$ cat config.mk
export PLATFORM = ihp-sg13g2
export DESIGN_NAME = fifo_sample_reader
export DESIGN_NICKNAME = d
export VERILOG_FILES = /design/src/rtl/fifo_sample_reader.sv
export SDC_FILE = /design/constraint.sdc
export NUM_CORES = 1
export LEC_CHECK = 0
export BUFFER_PORTS_ARGS = -buffer_cell sg13g2_buf_1
export CAP_MARGIN = 0
export CORE_MARGIN = 24
export CORE_UTILIZATION = 56
export CTS_CLUSTER_DIAMETER = 40
export CTS_CLUSTER_SIZE = 5
export DETAILED_ROUTE_END_ITERATION = 10
export GPL_TIMING_DRIVEN = 0
export PLACE_DENSITY = 0.82
export SLEW_MARGIN = 20
export SYNTH_ARGS = -nofsm -noshare
export SYNTH_HDL_FRONTEND = slang
export SYNTH_SLANG_ARGS = --single-unit
$ cat constraint.sdc
create_clock -name clk30x -period 1.3 [get_ports clk30x]
set_clock_uncertainty 0.1 [all_clocks]
set_input_delay 0.39 -clock clk30x [delete_from_list [all_inputs] [get_ports clk30x]]
set_output_delay 0.39 -clock clk30x [all_outputs]
set_load 0.1 [all_outputs]
$ cat src/rtl/fifo_sample_reader.sv
// Drains a registered-read sync FIFO into a 2-entry skid buffer and presents sign-extended
// samples over valid/ready. Optional sample counter enabled by FIFO_READER_CNT_EN.
module fifo_sample_reader #(
    parameter int unsigned DATA_W = 16,
    parameter int unsigned OUT_W  = 32,
    parameter int unsigned RD_LAT = 1
) (
    input  logic              clk30x,
    input  logic              rst,
    input  logic              en,
    input  logic              fifo_empty,
    input  logic [DATA_W-1:0] fifo_dout,
    output logic              fifo_rd_cs,
    output logic              fifo_rd_en,
    output logic [OUT_W-1:0]  out_data,
    output logic              out_valid,
    input  logic              out_ready,
`ifdef FIFO_READER_CNT_EN
    output logic [15:0]       sample_cnt,
`endif
    output logic              busy
);

    typedef enum logic [1:0] {StIdle, StRun, StDrain} state_e;

    state_e             state_q, state_d;
    logic [RD_LAT-1:0]  tag_q, tag_d;
    logic [RD_LAT:0]    tag_shift;
    logic [1:0]         occ_q, occ_d;
    logic [OUT_W-1:0]   buf0_q, buf0_d;
    logic [OUT_W-1:0]   buf1_q, buf1_d;
    logic [2:0]         inflight;
    logic               push, pop, credit_ok;
    logic [OUT_W-1:0]   ext_data;

    assign ext_data  = {{(OUT_W-DATA_W){fifo_dout[DATA_W-1]}}, fifo_dout};
    assign push      = tag_q[RD_LAT-1];
    assign out_valid = (occ_q != 2'd0);
    assign out_data  = buf0_q;
    assign pop       = out_valid & out_ready;

    // A slot being popped this cycle is reusable, which is what sustains one sample per cycle.
    assign credit_ok = ({1'b0, occ_q} + inflight) < (3'd2 + {2'b00, pop});

    always_comb begin
        inflight = 3'd0;
        for (int i = 0; i < RD_LAT; i++) begin
            inflight = inflight + {2'b00, tag_q[i]};
        end
    end

    always_comb begin
        state_d    = state_q;
        fifo_rd_cs = (state_q != StIdle);
        busy       = (state_q != StIdle);
        fifo_rd_en = (state_q == StRun) & ~fifo_empty & credit_ok;
        unique case (state_q)
            StIdle:  if (en) state_d = StRun;
            StRun:   if (!en) state_d = StDrain;
            StDrain: begin
                if (en) begin
                    state_d = StRun;
                end else if ((inflight == 3'd0) && (occ_q == 2'd0)) begin
                    state_d = StIdle;
                end
            end
            default: state_d = StIdle;
        endcase
    end

    always_comb begin
        tag_shift = {tag_q, fifo_rd_en};
        tag_d     = tag_shift[RD_LAT-1:0];
    end

    always_comb begin
        buf0_d = buf0_q;
        buf1_d = buf1_q;
        occ_d  = occ_q;
        case ({push, pop})
            2'b10: begin
                if (occ_q == 2'd0) buf0_d = ext_data;
                else               buf1_d = ext_data;
                occ_d = occ_q + 2'd1;
            end
            2'b01: begin
                buf0_d = buf1_q;
                occ_d  = occ_q - 2'd1;
            end
            2'b11: begin
                if (occ_q == 2'd1) begin
                    buf0_d = ext_data;
                end else begin
                    buf0_d = buf1_q;
                    buf1_d = ext_data;
                end
            end
            default: ;
        endcase
    end

    always_ff @(posedge clk30x) begin
        if (rst) begin
            state_q <= StIdle;
            tag_q   <= '0;
            occ_q   <= 2'd0;
            buf0_q  <= '0;
            buf1_q  <= '0;
        end else begin
            state_q <= state_d;
            tag_q   <= tag_d;
            occ_q   <= occ_d;
            buf0_q  <= buf0_d;
            buf1_q  <= buf1_d;
        end
    end

`ifdef FIFO_READER_CNT_EN
    logic [15:0] cnt_q, cnt_d;

    assign cnt_d      = pop ? cnt_q + 16'd1 : cnt_q;
    assign sample_cnt = cnt_q;

    always_ff @(posedge clk30x) begin
        if (rst) cnt_q <= 16'd0;
        else     cnt_q <= cnt_d;
    end
`endif

endmodule

$ cat ihp-sg13g2_excerpts/config.mk
# From ihp-sg13g2/config.mk (excerpt)
# A value set with ?= is a default, which the design's own settings replace.
export DONT_USE_CELLS += \
sg13g2_lgcp_1 \
sg13g2_sighold \
sg13g2_slgcp_1 \
sg13g2_dfrbp_2
export MIN_ROUTING_LAYER    ?= Metal2
export MAX_ROUTING_LAYER    ?= Metal5
$ cat ihp-sg13g2_excerpts/tech.lef
# From ihp-sg13g2/lef/sg13g2_tech.lef (excerpt)
LAYER Metal1
  TYPE ROUTING ;
  DIRECTION HORIZONTAL ;
  PITCH 0.42 ;
  WIDTH 0.16 ;
END Metal1
LAYER Metal2
  TYPE ROUTING ;
  DIRECTION VERTICAL ;
  PITCH 0.48 ;
  WIDTH 0.20 ;
END Metal2
LAYER Metal3
  TYPE ROUTING ;
  DIRECTION HORIZONTAL ;
  PITCH 0.42 ;
  WIDTH 0.20 ;
END Metal3
LAYER Metal4
  TYPE ROUTING ;
  DIRECTION VERTICAL ;
  PITCH 0.48 ;
  WIDTH 0.20 ;
END Metal4
LAYER Metal5
  TYPE ROUTING ;
  DIRECTION HORIZONTAL ;
  PITCH 0.42 ;
  WIDTH 0.20 ;
END Metal5
# From ihp-sg13g2/lef/sg13g2_stdcell.lef (excerpt)
SITE CoreSite
  CLASS CORE ;
  SIZE 0.48 BY 3.78 ;
END CoreSite
$ cat ihp-sg13g2_excerpts/setRC.tcl
# From ihp-sg13g2/setRC.tcl (excerpt)
# Resistance in kohm and capacitance in pF, per um of wire. Final timing uses extracted values instead.
set_layer_rc -layer Metal2 -resistance 2.53519E-03 -capacitance 1.69121E-04
set_layer_rc -layer Metal3 -resistance 1.54329E-03 -capacitance 1.82832E-04
set_layer_rc -layer Metal4 -resistance 6.31424E-04 -capacitance 1.66454E-04
set_layer_rc -layer Metal5 -resistance 6.84051E-04 -capacitance 8.57431E-05
set_wire_rc -signal -resistance 2.07259E-03 -capacitance 1.73072E-04
set_wire_rc -clock -resistance 2.48603E-03 -capacitance 1.44812E-04
$ cat ihp-sg13g2_excerpts/cells.lib
/* An excerpt, not the whole library; the values are those that the flow read. Cells: for some kinds
   of gate, the type with the most instances after synthesis (run 1). Some cells of the worst setup
   path after synthesis (run 1) are included. Some of that path's arcs have their delay table, with
   only the index points near the path's slews and loads. Where several tables fit an arc's edges,
   the slowest sets its delay; tables that set no delay on this path are left out. The other tables
   are samples, cut to their first index points. Everything else is left out. */
/* ihp-sg13g2/lib/sg13g2_stdcell_typ_1p20V_25C.lib */
library (sg13g2_stdcell_typ_1p20V_25C) {
  delay_model : table_lookup;
  capacitive_load_unit (1,pf);
  leakage_power_unit : "1pW";
  time_unit : "1ns";
  voltage_unit : "1V";
  nom_temperature : 25;
  nom_voltage : 1.2;
  operating_conditions (sg13g2_stdcell_typ_1p20V_25C) {
    process : 1;
    temperature : 25;
    voltage : 1.2;
  }
  lu_table_template (TIMING_DELAY_7x7ds1) {
    variable_1 : input_net_transition;
    variable_2 : total_output_net_capacitance;
  }
  power_lut_template (passive_POWER_7x1ds1) {
    variable_1 : input_transition_time;
  }
  cell (sg13g2_a21o_1) {
    area : 12.7008;
    pin (X) {
      direction : "output";
      function : "((A1*A2)+B1)";
      timing () {
        related_pin : "A1";
        timing_sense : positive_unate;
        timing_type : combinational;
        when : "!B1";
        cell_fall (TIMING_DELAY_7x7ds1) {
          index_1 ("0.0186, 0.0966, 0.174");
          index_2 ("0.001, 0.0234");
          values ( \
            "0.0920313, 0.15567", \
            "0.121914, 0.18623", \
            "0.142003, 0.208081" \
          );
        }
      }
    }
    pin (A1) {
      direction : "input";
      capacitance : 0.00271758;
      rise_capacitance : 0.00270998;
      fall_capacitance : 0.00272519;
    }
    pin (A2) {
      direction : "input";
      capacitance : 0.00280734;
      rise_capacitance : 0.00285139;
      fall_capacitance : 0.00276328;
    }
    pin (B1) {
      direction : "input";
      capacitance : 0.00263163;
      rise_capacitance : 0.00269596;
      fall_capacitance : 0.00256731;
    }
  }
  cell (sg13g2_a21oi_1) {
    area : 9.072;
    cell_leakage_power : 114.477;
    pin (Y) {
      direction : "output";
      function : "!((A1*A2)+B1)";
      timing () {
        related_pin : "A1";
        timing_sense : negative_unate;
        timing_type : combinational;
        cell_rise (TIMING_DELAY_7x7ds1) {
          index_1 ("0.0186, 0.0966");
          index_2 ("0.039, 0.0648, 0.108, 0.18");
          values ( \
            "0.268736, 0.417645, 0.666346, 1.08112", \
            "0.301619, 0.450773, 0.700058, 1.11469" \
          );
        }
      }
    }
    pin (A1) {
      direction : "input";
      capacitance : 0.00301392;
      rise_capacitance : 0.00298592;
      fall_capacitance : 0.00304192;
    }
    pin (A2) {
      direction : "input";
      capacitance : 0.00304949;
      rise_capacitance : 0.00309582;
      fall_capacitance : 0.00300316;
    }
    pin (B1) {
      direction : "input";
      capacitance : 0.00287829;
      rise_capacitance : 0.0029488;
      fall_capacitance : 0.00280779;
    }
  }
  cell (sg13g2_buf_1) {
    area : 7.2576;
    cell_leakage_power : 110.317;
    pin (X) {
      direction : "output";
      function : "A";
    }
    pin (A) {
      direction : "input";
      capacitance : 0.00226339;
      rise_capacitance : 0.00229273;
      fall_capacitance : 0.00223405;
    }
  }
  cell (sg13g2_buf_2) {
    area : 9.072;
    pin (X) {
      direction : "output";
      function : "A";
      timing () {
        related_pin : "A";
        timing_sense : positive_unate;
        timing_type : combinational;
        cell_rise (TIMING_DELAY_7x7ds1) {
          index_1 ("0.0186, 0.0966");
          index_2 ("0.001, 0.0468");
          values ( \
            "0.0560683, 0.126202", \
            "0.0935084, 0.164723" \
          );
        }
      }
    }
    pin (A) {
      direction : "input";
      capacitance : 0.00261926;
      rise_capacitance : 0.002663;
      fall_capacitance : 0.00257552;
    }
  }
  cell (sg13g2_buf_8) {
    area : 23.5872;
    pin (X) {
      direction : "output";
      function : "A";
      timing () {
        related_pin : "A";
        timing_sense : positive_unate;
        timing_type : combinational;
        cell_rise (TIMING_DELAY_7x7ds1) {
          index_1 ("0.0186, 0.0966");
          index_2 ("0.001, 0.1872");
          values ( \
            "0.0558704, 0.128711", \
            "0.0936785, 0.167695" \
          );
        }
      }
    }
    pin (A) {
      direction : "input";
      capacitance : 0.00856578;
      rise_capacitance : 0.00870885;
      fall_capacitance : 0.00842272;
    }
  }
  cell (sg13g2_dfrbpq_1) {
    area : 48.9888;
    cell_leakage_power : 510.516;
    pin (Q) {
      direction : "output";
      function : "IQ";
    }
    pin (CLK) {
      direction : "input";
      capacitance : 0.00276968;
      rise_capacitance : 0.00296935;
      fall_capacitance : 0.00253673;
      internal_power () {
        rise_power (passive_POWER_7x1ds1) {
          index_1 ("0.0186, 0.0966, 0.174");
          values ( \
            "0.0110468, 0.0106605, 0.0106869" \
          );
        }
      }
    }
    pin (D) {
      direction : "input";
      capacitance : 0.00141962;
      rise_capacitance : 0.00140953;
      fall_capacitance : 0.00142972;
    }
    pin (RESET_B) {
      direction : "input";
      capacitance : 0.00508666;
      rise_capacitance : 0.00509659;
      fall_capacitance : 0.00507838;
    }
    ff (IQ,IQN) {
      clear : "RESET_B'";
      clocked_on : "CLK";
      next_state : "D";
    }
  }
  cell (sg13g2_inv_1) {
    area : 5.4432;
    pin (Y) {
      direction : "output";
      function : "!(A)";
      timing () {
        related_pin : "A";
        timing_sense : negative_unate;
        timing_type : combinational;
        cell_fall (TIMING_DELAY_7x7ds1) {
          index_1 ("0.0186, 0.0966");
          index_2 ("0.001, 0.0234");
          values ( \
            "0.0198838, 0.0721482", \
            "0.0396842, 0.11785" \
          );
        }
      }
    }
    pin (A) {
      direction : "input";
      capacitance : 0.00286745;
      rise_capacitance : 0.0029192;
      fall_capacitance : 0.00281571;
    }
  }
  cell (sg13g2_mux2_1) {
    area : 18.144;
    cell_leakage_power : 246.339;
    pin (X) {
      direction : "output";
      function : "(!S*A0)+(S*A1)";
    }
    pin (A0) {
      direction : "input";
      capacitance : 0.00278055;
      rise_capacitance : 0.00282301;
      fall_capacitance : 0.00273808;
    }
    pin (A1) {
      direction : "input";
      capacitance : 0.00288461;
      rise_capacitance : 0.0029269;
      fall_capacitance : 0.00284232;
    }
    pin (S) {
      direction : "input";
      capacitance : 0.00505031;
      rise_capacitance : 0.00509659;
      fall_capacitance : 0.00500403;
    }
  }
  cell (sg13g2_nor2b_1) {
    area : 9.072;
    cell_leakage_power : 130.258;
    pin (Y) {
      direction : "output";
      function : "!(A+!B_N)";
    }
    pin (A) {
      direction : "input";
      capacitance : 0.00292348;
      rise_capacitance : 0.00299738;
      fall_capacitance : 0.00284958;
    }
    pin (B_N) {
      direction : "input";
      capacitance : 0.00226593;
      rise_capacitance : 0.00229613;
      fall_capacitance : 0.00223574;
    }
  }
}
**Word-level counts from Yosys, hierarchy flattened**

Index checks and enable logic that the tools add are counted.

- Register bits after elaboration: 69
- Latch bits: 0
- Bits in writable memories: 0
- ROM bits: 0
- Bits of input ports: 21
- Output and inout port bits: 36
- Memories kept: 0

- $add $sub $neg: 4
- Multipliers: 0
- Divide/modulo/power cells: 0
- $lt $le $gt $ge: 1
- Equal/unequal tests: 12
- Shift-type cells: 0
- Muxes and demuxes: 12
- Bitwise gates (word level): 4
- Reduce and logical (&&, ||, !) cells: 12

Operators by type and width:

| kind | number |
|---|---|
| two-way mux 32 bit | 4 |
| one-hot mux 32 bit (3 select lines) | 1 |
| one-hot mux 32 bit (2 select lines) | 1 |
| != test 2 bit, second input constant | 5 |
| two-way mux 2 bit | 4 |
| nonzero test 2 bit | 4 |
| equality test 2 x 1 -> 1 bit, second input constant | 3 |
| equality test 2 bit, second input constant | 3 |
| one-hot mux 2 bit (3 select lines) | 1 |
| AND reduction 3 bit | 2 |
| zero test 2 bit | 2 |
| one-hot mux 2 bit (2 select lines) | 1 |
| adder 2 x 1 -> 3 bit | 1 |
| adder 2 x 1 -> 3 bit, first input constant | 1 |
| AND 1 bit | 3 |
| zero test 3 bit | 1 |
| < comparator 3 bit | 1 |
| != test 3 bit, second input constant | 1 |
| nonzero test 3 bit | 1 |
| adder 2 x 1 -> 2 bit, second input constant | 1 |
| AND reduction 2 bit | 1 |
| subtractor 2 x 1 -> 2 bit, second input constant | 1 |
| logical AND 1 bit | 1 |
| NOT 1 bit | 1 |

**Depth between registers and ports, before layout**

Gate-level depths: netlist (run 1).

- Depth in word-level cells: 5
- Depth in mapped cells: 6
- Depth with buffers taken out: 4

**Worst setup path before layout (run 1)**

OpenSTA, ideal clock, no wires.

- Path kind: input -> output
- Start: input port out_ready
- End: output port fifo_rd_en
- Arrival: 1331 ps
- Slack: -521 ps
- Cell stages on the path: 5
- Path buffers: 2
- Path through: buf_8 > buf_2 > inv_1 > a21o_1 > a21oi_1

- Cells in the longest elaborated chain, start to end: 4

RTL lines:

| item | line | text |
|---|---|---|
| start, declared | 17 | `input logic out_ready,` |
| AND 1 bit | 40 | `assign pop = out_valid & out_ready;` |
| adder 2 x 1 -> 3 bit | 43 | `assign credit_ok = ({1'b0, occ_q} + inflight) < (3'd2 + {2'b00, pop});` |
| < comparator 3 bit | 43 |  |
| AND 1 bit | 56 | `fifo_rd_en = (state_q == StRun) & ~fifo_empty & credit_ok;` |
| end, declared | 14 | `output logic fifo_rd_en,` |

No other way between the ends.

**Final worst setup path (run 1)**

- Start: register occ_q[0]
- End: output port fifo_rd_en

- Cells in the longest elaborated chain, start to end: 5

RTL lines:

| item | line | text |
|---|---|---|
| start, declared | 29 | `logic [1:0] occ_q, occ_d;` |
| start signal, assigned | 106 | `occ_q <= 2'd0;` |
| start signal, assigned | 112 | `occ_q <= occ_d;` |
| nonzero test 2 bit | 38 | `assign out_valid = (occ_q != 2'd0);` |
| AND 1 bit | 40 |  |
| adder 2 x 1 -> 3 bit | 43 |  |
| < comparator 3 bit (*) | 43 |  |
| AND 1 bit (*) | 56 |  |

Mark *: on every way between the ends. The rest lies on a longest branch, timed or not.

**Cells and area after synthesis (run 1), for the excerpt's cell types**

Cells by type:

| library cell | number | total area (sq um) |
|---|---|---|
| nor2b_1 | 84 | 762.0 |
| dfrbpq_1 | 37 | 1812.6 |
| buf_1 | 30 | 217.7 |
| a21oi_1 | 21 | 190.5 |
| mux2_1 | 17 | 308.4 |
| buf_2 | 8 | 72.6 |
| a21o_1 | 2 | 25.4 |
| inv_1 | 2 | 10.9 |
| buf_8 | 1 | 23.6 |
| other types (19) | 103 | 1166.7 |
| total | 305 | 4590.4 |

**Cell delays on the worst setup path before layout (run 1)**

OpenSTA, ideal clock, no wires.

- Path kind: input -> output
- Input arrival: 0.3900 ns

Arcs:

| library cell | arc | edges | input slew (ns) | load capacitance (pF) | cell delay (ns) |
|---|---|---|---|---|---|
| buf_8 | A->X | rise->rise | 0.0000 | 0.0212 | 0.0547 |
| buf_2 | A->X | rise->rise | 0.0232 | 0.0236 | 0.0929 |
| inv_1 | A->Y | rise->fall | 0.0590 | 0.0056 | 0.0438 |
| a21o_1 | A1->X | fall->fall | 0.0313 | 0.0086 | 0.1184 |
| a21oi_1 | A1->Y | fall->rise | 0.0437 | 0.1000 | 0.6311 |

- Arrival: 1.3308 ns
- Required time: 0.8100 ns
- Slack: -0.5208 ns

==> key figures, run 1 <==
Setup path
  – Cell Chain, Critical Path: buf_1 -> buf_2 -> a21o_1 -> a21oi_2 -> buf_8
  – Critical Path RT: roughly 0.81 ns
  – Crit-path slowest cell: dfrbpq_2
  – Crit path max fanout: 8
  – Arrival @ worst endpoint: approximately 1.1 ns
  – Startpoint Class: flip-flop
  – Crit. End Element: primary output
  – WS Path Type: reg2out
  – CP max stage delay: about 0.22 ns

Synthesis
  – Netlist cell types: 28
  – Mux contribution to synthesized area: 6.72%
  – Mapped cell area: ~4600 um2
  – Compound-Gate Fraction of Synth Area: between 10% and 20%
  – Simple-Gate Fraction of Synth Area: between 30% and 40%
  – Synth Instances: 305
  – Seq/Total Area, Yosys: ~39%
  – Synthesis-stage register bit count: 37
  – XOR/XNOR Fraction of Synth Area: 0%
  – Most common flop cell mapped by yosys: dfrbpq_1
  – YS warnings: 1
  – Largest family of logic cells by synthesized area: simple AND/OR/NAND/NOR gates
  – Mean Syn Cell Area: approximately 15 um2

CTS
  – Clock buffer depth: 2
  – H-tree depth: 3
  – Total CTS buffers: 9
  – Worst-path clk slew: around 0.05 ns
  – Worst skew pair latency: around 0.24 ns
  – CTS tree: done
  – Root buf cell: buf_4
  – CTS sink cnt: 37
  – CTS Hold Bufs: 0

Timing
  – Setup TNS: -0.813 ns
  – Unrepaired setup endpoints after global routing: yes
  – Max Transition Viols Final: 0
  – Fin crit period: about 1.6 ns
  – Relative slew slack: about 89%
  – Tcrit/Tclk final: 125%
  – Final setup fails: 16
  – Max-fanout violation count: 0
  – Fmax: 0.613 GHz
  – Actual slew at the worst max-slew pin: around 0.28 ns
  – Final worst slack: -0.331 ns
  – Final Hold Vio Count: 0

Finish
  – NumNets Final: roughly 490
  – Commonest non-fill, non-tap cell in the layout: nor2b_1
  – Final Instance Area: between 7000 and 8000 um2
  – Fraction of layout cells with a size suffix above 1: between 20% and 30%
  – Post-Layout Cell Count: about 470
  – Synth-to-layout area growth: 54.4%
  – ANT cells: 0
  – Most frequent cells in the layout: nor2b_1 (84), buf_1 (74), tiehi (37)
  – # fillers: roughly 180

Global route
  – Vias in the first global route: between 2000 and 3000
  – First-pass GRT wire length: about 19000 um
  – Initial antenna violation count: 0
  – Total congestion overflow: 0
  – Largest net degree at the start of global routing: 9
  – GRT Total Usage: under 10%

Outcome
  – Status: finished, violations left
  – Failing checks: negative setup slack

Power and ir drop
  – Worst IR drop on VDD: 2470 uV
  – Leak Pwr: around 140 nW
  – PwrDens: between 400 and 500 nW/um2

Floorplan
  – Row Count: 23
  – IO Count: 57
  – Initial Util: 58.5%
  – Core footprint: ~7800 um2
  – Die height: about 140 um
  – Tapcells: 0
  – Die X: 139 um
  – Die ar.: around 19000 um2

Placement
  – HPWL Detailed: 8470 um
  – Pre-CTS setup slack: -0.583 ns
  – Placed Instances: between 400 and 500
  – Placer Congestion: a little under 0.6
  – Area after DPL: about 5500 um2
  – PortBufs: 54

Detailed routing
  – Via count: ~3200
  – Detailed-route vias per instance: between 6 and 7
  – Routed length per instance: roughly 35 um
  – Drc violations: 0
  – Total Wirelength: 16500 um
  – Initial DRC Count: around 440
  – Antenna Nets Post-Route: 0
  – First-pass iteration count of the detailed router: 5

Worst hold path
  – Class of the worst hold path: reg2reg

Run
  – Max-Cap Viols: 0
[timing repair]
action | CTS | global route
pin swaps | 4 | 11
endpoints found under the hold margin | 0 | 0
setup buffers | 11 | 20
endpoints found under the setup margin | 44 | 51
resized for setup | 93 | 76
[area by class of cell]
class                      count  area (um2)  area share (%)
buffer                        44         748            10.5
clock buffer                   9         131            1.84
clock inverter                 3        16.3           0.230
inverter                       3        27.2           0.384
multi-input combinational    219        2360            33.3
sequential                    37        1820            25.7
tie                           37         269            3.79
timing repair buffer         113        1710            24.2
[cell usage after synthesis, drive strengths merged, types with 2 or more instances]
master	instances	area share, %
nor2	18	2.9
and3	16	4.4
a21o	2	0.55
mux2	17	6.7
buf	45	9.4
nor4	16	3.8
nand2b	2	0.40
nor2b	87	17
o21ai	17	3.4
dfrbpq	37	39
a21oi	21	4.2
inv	3	0.47
a221oi	16	5.1
[cell families after synthesis]
logic type             after synthesis
AO/OA/AOI/OAI                       56
other                                1
multiplexers                        17
AND/OR/NAND/NOR                    146
buffers and inverters               48
flip-flops                          37
[sequential cells by signal, summed over array words and instances, names as in the netlist]
register and flops:
buf1_q 16, occ_q 2, state_q 2, push 1, out_data 16
[where the power goes]
group	switching (mW)	internal (mW)	total (mW)
logic	0.424	0.277	0.702
clock network	0.300	0.261	0.561
registers	0.0195	1.58	1.60
total	0.744	2.11	2.86
[final timing paths]
path                                 from                       end  slack (ns)  cells past startpoint
setup / recovery    occ_q[0]$_SDFFE_PP0P_                fifo_rd_en       -0.33                      5
hold / removal    state_q[1]$_SDFFE_PP0P_   state_q[0]$_SDFFE_PP0P_        0.22                      1
setup reg to reg    occ_q[1]$_SDFFE_PP0P_  out_data[8]$_SDFFE_PP0P_       -0.06                      8
hold reg to reg   state_q[1]$_SDFFE_PP0P_   state_q[0]$_SDFFE_PP0P_        0.22                      1
[critical path: cells and delay by family, from the launching register on]
kind / cells / cell delay [ns]
compound gates: 2 / 0.29
buf+inv: 3 / 0.39
flops: 1 / 0.22
[routing by layer]
layer / global-route usage (%) / wire (um) / up-vias
Metal1: - / - / 1356
Metal2: 23.5 / 7690 / 1510
Metal3: 13.0 / 6770 / 311
Metal4: 0.668 / 1900 / 18
Metal5: 0 / 99 / -
[through the flow]
step | utilization [%] | hold WS, ns | total power, mW
finish | 90.3 | 0.225 | 2.86
global route | 90.3 | 0.235 | 2.93
CTS | 81.1 | 0.192 | 2.71
detailed placement | 70.4 | 0.183 | 2.10
global placement | 67.8 | 0.178 | 2.08
floorplan | - | 0.167 | 1.99
No activity file was read; power rests on OpenSTA's default activity.
==> run 2, diff against run 1 <==
GPL_TIMING_DRIVEN = default   (was 0)
==> key figures, run 2 (synthesis gave the netlist of run 1 again) <==
Timing
  – Unrepaired setup endpoints after global routing: yes (unchanged)
  – Fin crit period: 1.32 ns (was 1.63 ns)
  – Max-fanout violation count: 0 (unchanged)
  – Fmax: 0.760 GHz (was 0.613 GHz)
  – Relative slew slack: 88.2% (was 88.9%)
  – Setup TNS: -0.0152 ns (was -0.813 ns)
  – Actual slew at the worst max-slew pin: 0.297 ns (was 0.280 ns)
  – Max Transition Viols Final: 0 (unchanged)
  – Final Hold Vio Count: 0 (unchanged)
  – Final worst slack: -0.0152 ns (was -0.331 ns)
  – Tcrit/Tclk final: 101% (was 125%)
  – Final setup fails: 1 (was 16)

Finish
  – Fraction of layout cells with a size suffix above 1: 19.5% (was 23.2%)
  – Commonest non-fill, non-tap cell in the layout: nor2b_1 (unchanged)
  – Utilization after layout: 75.9% (was 90.3%)
  – Synth-to-layout area growth: 29.8% (was 54.4%)
  – # fillers: 344 (was 182)
  – ANT cells: 0 (unchanged)
  – NumNets Final: 445 (was 485)
  – Post-Layout Cell Count: 425 (was 465)
  – Most frequent cells in the layout: nor2b_1 (83), buf_1 (57), tiehi (37) (was nor2b_1 (84), buf_1 (74), tiehi (37))

Detailed routing
  – Detailed-route vias per instance: 5.68 (was 6.87)
  – Initial DRC Count: 161 (was 437)
  – Antenna Nets Post-Route: 0 (unchanged)
  – Via count: 2415 (was 3195)
  – Total Wirelength: 9810 um (was 16500 um)
  – Drc violations: 0 (unchanged)
  – First-pass iteration count of the detailed router: 4 (was 5)
  – Routed length per instance: 23.1 um (was 35.4 um)

Placement
  – Placed Instances: 406 (was 423)
  – PortBufs: 56 (was 54)
  – HPWL Detailed: 7930 um (was 8470 um)
  – Placer Congestion: 0.576 (was 0.583)

Global route
  – Vias in the first global route: 2435 (was 2678)
  – Total congestion overflow: 0 (unchanged)
  – GRT Total Usage: 7.13% (was 8.96%)
  – First-pass GRT wire length: 15500 um (was 18800 um)
  – Largest net degree at the start of global routing: 9 (unchanged)
  – Initial antenna violation count: 0 (unchanged)

Floorplan
  – Initial Util: 58.5% (unchanged)
  – Die ar.: 19200 um2 (unchanged)
  – Tapcells: 0 (unchanged)
  – Die height: 139 um (unchanged)
  – Die X: 139 um (unchanged)
  – Row Count: 23 (unchanged)
  – IO Count: 57 (unchanged)
  – Core footprint: 7850 um2 (unchanged)

Power and ir drop
  – Clk pwr share: 20.0% (was 19.6%)
  – Leak Pwr: 165 nW (was 145 nW)
  – Worst IR drop on VDD: 2560 uV (was 2470 uV)
  – Switching share of power: 24.1% (was 26.0%)
  – Sw power: 646 uW (was 744 uW)
  – Seq pwr share: 59.4% (was 55.8%)
  – Comb pwr share: 20.6% (was 24.5%)
  – PwrDens: 450 nW/um2 (was 403 nW/um2)
  – Internal power: 2.04 mW (was 2.11 mW)
  – Tot Pwr: 2.68 mW (was 2.86 mW)

CTS
  – Worst-path clk slew: 0.04 ns (was 0.05 ns)
  – Worst skew pair latency: 0.22 ns (was 0.24 ns)
  – CTS tree: done (unchanged)
  – CTS sink cnt: 37 (unchanged)
  – CTS Hold Bufs: 0 (unchanged)
  – Clock buffer depth: 2 (unchanged)
  – Total CTS buffers: 9 (unchanged)
  – Root buf cell: buf_4 (unchanged)
  – H-tree depth: 3 (unchanged)

Setup path
  – Arrival @ worst endpoint: 0.83 ns (was 1.14 ns)
  – Crit. End Element: primary output (unchanged)
  – Crit path max fanout: 3 (was 8)
  – Critical Path RT: 0.81 ns (about the same)
  – Startpoint Class: primary input (was flip-flop)
  – WS Path Type: in2out (was reg2out)

Worst hold path
  – Class of the worst hold path: reg2reg (unchanged)

Outcome
  – Failing checks: negative setup slack (unchanged)
  – Status: finished, violations left (unchanged)

Run
  – Max-Cap Viols: 0 (unchanged)
run 2: cell count changes in the layout (fill, tap and decap cells not counted), sizes merged:
cell,before,now
buf,166,126
run 2: final timing paths:
check	from	end	slack (ns)	depth (start not counted)
worst max-delay path	out_ready	fifo_rd_en	-0.02	5
worst min-delay path	state_q[1]$_SDFFE_PP0P_	state_q[0]$_SDFFE_PP0P_	0.21	1
worst max register to register	occ_q[1]$_SDFFE_PP0P_	out_data[3]$_SDFFE_PP0P_	0.10	6
worst min register to register	state_q[1]$_SDFFE_PP0P_	state_q[0]$_SDFFE_PP0P_	0.21	1
run 2: through the flow:
| stage | area (um2) | worst slack [ns] | hold WS, ns |
|---|---|---|---|
| after global routing | 5960 | -0.0813 | 0.198 |
| after CTS | 5900 | -0.0207 | 0.191 |
| after global placement | 5680 | -0.152 | 0.180 |
| after floorplan | 4930 | -0.191 | 0.167 |
| after detailed placement | 5680 | -0.203 | 0.189 |
| final | 5960 | -0.0152 | 0.210 |
run 2: area by class of cell:
cell class / instances / area (um2) / share of cell area [%]
multi-input combinational: 219 / 2330 / 39.1
sequential: 37 / 1820 / 30.6
timing repair buffer: 117 / 1370 / 22.9
tie: 37 / 269 / 4.51
clock buffer: 9 / 131 / 2.19
inverter: 3 / 27.2 / 0.457
clock inverter: 3 / 16.3 / 0.274
run 2: per-layer routing:
layer	GRT usage (%)	wire, um	up-vias
Metal4	0.262	387	0
Metal2	17.6	4900	1066
Metal5	0	0	-
Metal1	-	-	1271
Metal3	11.4	4520	78
run 2: repair_timing:
action,4_1_cts,5_1_grt
pin swaps,2,1
endpoints found under the setup margin,2,26
resized for setup,8,9
gates cloned,0,0
setup buffers,6,2
run 2: power groups by stage:
stage,registers (mW),clock network [mW],logic (mW)
after floorplan,1.70,0,0.294
after global placement,1.61,0,0.528
after detailed placement,1.61,0,0.537
after CTS,1.59,0.543,0.543
after global routing,1.59,0.595,0.586
final,1.59,0.537,0.553
run 2: critical path, cell delays in order:
cell	delay (ns)
buf_8	0.06
nand2b_1	0.05
a21o_1	0.12
a21oi_2	0.08
buf_8	0.12
==> run 3, diff against run 2 <==
CELL_PAD_IN_SITES_DETAIL_PLACEMENT = 0   (was default)
CELL_PAD_IN_SITES_GLOBAL_PLACEMENT = 2   (was default)
CORE_UTILIZATION = 36   (was 56)
PLACE_DENSITY = default   (was 0.82)
PLACE_DENSITY_LB_ADDON = 0.1   (was default)
==> key figures, run 3 (synthesis gave the netlist of run 1 again) <==
Run
  – Max-Cap Viols: 0 (unchanged)

Setup path
  – Setup crit start: out_ready (unchanged)
  – WP buf/inv: 2 (unchanged)
  – Arrival @ worst endpoint: 0.82 ns (was 0.83 ns)
  – CP delay by family, top: compound AO/OA/AOI/OAI gates (unchanged)
  – CP max stage delay: 0.13 ns (was 0.12 ns)
  – Cells on worst reg2reg path: 7 (was 6)
  – Critical Path RT: 0.81 ns (about the same)
  – Crit-path slowest cell: a21o_1 (unchanged)
  – WS Path Type: in2out (unchanged)
  – Crit. End Element: primary output (unchanged)
  – Worst R2R End: out_data[1]$_SDFFE_PP0P_ (was out_data[3]$_SDFFE_PP0P_)
  – CP endpoint: fifo_rd_en (unchanged)
  – Crit path top cell by count: buf_8 (unchanged)
  – R2R Setup Slk: 0.03 ns (was 0.10 ns)
  – Startpoint Class: primary input (unchanged)
  – Crit path max fanout: 3 (unchanged)
  – Cell Chain, Critical Path: buf_8 -> nand2b_1 -> a21o_1 -> a21oi_2 -> buf_8 (unchanged)
  – WP depth: 5 (unchanged)
  – R2R Path Start: push$_SDFF_PP0_ (was occ_q[1]$_SDFFE_PP0P_)

Placement
  – PortBufs: 56 (unchanged)
  – HPWL Detailed: 8210 um (was 7930 um)
  – Placer Congestion: 0.554 (was 0.576)
  – Pre-CTS setup slack: -0.138 ns (was -0.203 ns)
  – Placed Instances: 402 (was 406)

Detailed routing
  – First-pass iteration count of the detailed router: 4 (unchanged)
  – Via count: 2262 (was 2415)
  – Metal4 wire length: 36 um (was 387 um)
  – DRT Metal2 WL: 4990 um (was 4900 um)
  – Total Wirelength: 10000 um (was 9810 um)
  – Detailed-route vias per instance: 5.42 (was 5.68)
  – Drc violations: 0 (unchanged)
  – Initial DRC Count: 114 (was 161)
  – Metal3 Wirelength: 4960 um (was 4520 um)
  – Routed length per instance: 24.0 um (was 23.1 um)
  – Antenna Nets Post-Route: 0 (unchanged)

Power and ir drop
  – Worst IR drop on VDD: 4130 uV (was 2560 uV)
  – Leak Pwr: 436 nW (was 165 nW)
  – PwrDens: 447 nW/um2 (was 450 nW/um2)

Global route
  – Largest net degree at the start of global routing: 9 (unchanged)
  – First-pass GRT wire length: 15900 um (was 15500 um)
  – Vias in the first global route: 2519 (was 2435)
  – Initial antenna violation count: 0 (unchanged)
  – Total congestion overflow: 0 (unchanged)
  – GRT Total Usage: 5.40% (was 7.13%)

Finish
  – Post-Layout Cell Count: 417 (was 425)
  – Commonest non-fill, non-tap cell in the layout: nor2b_1 (unchanged)
  – Most frequent cells in the layout: nor2b_1 (83), buf_1 (49), tiehi (37) (was nor2b_1 (83), buf_1 (57), tiehi (37))
  – ANT cells: 0 (unchanged)
  – Synth-to-layout area growth: 29.6% (was 29.8%)
  – NumNets Final: 437 (was 445)
  – Fraction of layout cells with a size suffix above 1: 19.9% (was 19.5%)

Outcome
  – Failing checks: negative setup slack (unchanged)
  – Status: finished, violations left (unchanged)

Timing
  – Fin crit period: 1.31 ns (was 1.32 ns)
  – Unrepaired setup endpoints after global routing: yes (unchanged)
  – Final setup fails: 1 (unchanged)
  – Fmax: 0.764 GHz (was 0.760 GHz)
  – Tcrit/Tclk final: 101% (about the same)
  – Relative slew slack: 91.1% (was 88.2%)
  – Max Transition Viols Final: 0 (unchanged)
  – Max-fanout violation count: 0 (unchanged)
  – Actual slew at the worst max-slew pin: 0.223 ns (was 0.297 ns)
  – Final worst slack: -0.00859 ns (was -0.0152 ns)
  – Final Hold Vio Count: 0 (unchanged)

Worst hold path
  – Class of the worst hold path: reg2reg (unchanged)

CTS
  – Worst-path clk slew: 0.04 ns (about the same)
  – H-tree depth: 3 (unchanged)
  – Total CTS buffers: 9 (unchanged)
  – CTS sink cnt: 37 (unchanged)
  – Clock buffer depth: 2 (unchanged)
  – Worst skew pair latency: 0.22 ns (about the same)
  – CTS tree: done (unchanged)
  – Root buf cell: buf_4 (unchanged)

Floorplan
  – Initial Util: 37.1% (was 58.5%)
  – Die height: 161 um (was 139 um)
  – Row Count: 29 (was 23)
  – IO Count: 57 (unchanged)
  – Die X: 161 um (was 139 um)
  – Die ar.: 25900 um2 (was 19200 um2)
  – Tapcells: 0 (unchanged)
  – Core footprint: 12400 um2 (was 7850 um2)
run 3: changes by cell type in the layout (fill, tap and decap cells not counted):
cell and delta:
buf_8 +2, buf_2 -6, buf_4 +4, buf_1 -8
run 3: worst min path at each step:
stage	startpoint	to	slack [ns]	depth (start not counted)
final	state_q[0]$_SDFFE_PP0P_	state_q[0]$_SDFFE_PP0P_	0.18	1
after global routing	en	state_q[1]$_SDFFE_PP0P_	0.20	2
after CTS	state_q[0]$_SDFFE_PP0P_	state_q[0]$_SDFFE_PP0P_	0.19	1
after detailed placement	state_q[1]$_SDFFE_PP0P_	state_q[0]$_SDFFE_PP0P_	0.19	1
after global placement	state_q[1]$_SDFFE_PP0P_	state_q[0]$_SDFFE_PP0P_	0.18	1
after floorplan	state_q[1]$_SDFFE_PP0P_	state_q[0]$_SDFFE_PP0P_	0.17	1
run 3: metrics by stage:
step                      TNS [ns]  power (mW)  instance area (um2)  utilization (%)  hold WS, ns
after floorplan             -0.191        1.99                 4930                -        0.167
after global placement       -2.43        2.15                 5740             46.4        0.184
after detailed placement     -2.58        2.15                 5740             46.4        0.190
after CTS                  -0.0207        2.69                 5950             48.1        0.191
after global routing        -0.200        2.77                 5950             48.1        0.200
final                     -0.00859        2.66                 5950             48.1        0.185
run 3: final cells by class:
cell class | instances | area [um2]
Fill cell | 762 | 6410
Multi-Input combinational cell | 219 | 2330
Sequential cell | 37 | 1820
Timing Repair Buffer | 109 | 1360
Tie cell | 37 | 269
Clock buffer | 9 | 131
Inverter | 3 | 27.2
Clock inverter | 3 | 16.3
run 3: report_power, final:
group	total [mW]	internal, mW	switching, mW
logic	0.544	0.196	0.348
registers	1.59	1.58	0.0158
clock network	0.524	0.260	0.263
run 3: timing repair:
action / in CTS / in global routing
hold buffers: 0 / 0
endpoints found under the setup margin: 14 / 14
setup buffers: 3 / 0
pin swaps: 1 / 0
gates resized for setup: 9 / 1
run 3: layer usage:
layer | part of all wire (%) | GRT usage, %
Metal2 | 50 | 12.2
Metal3 | 50 | 9.62
Metal4 | 0.36 | 0
Metal5 | 0.070 | 0
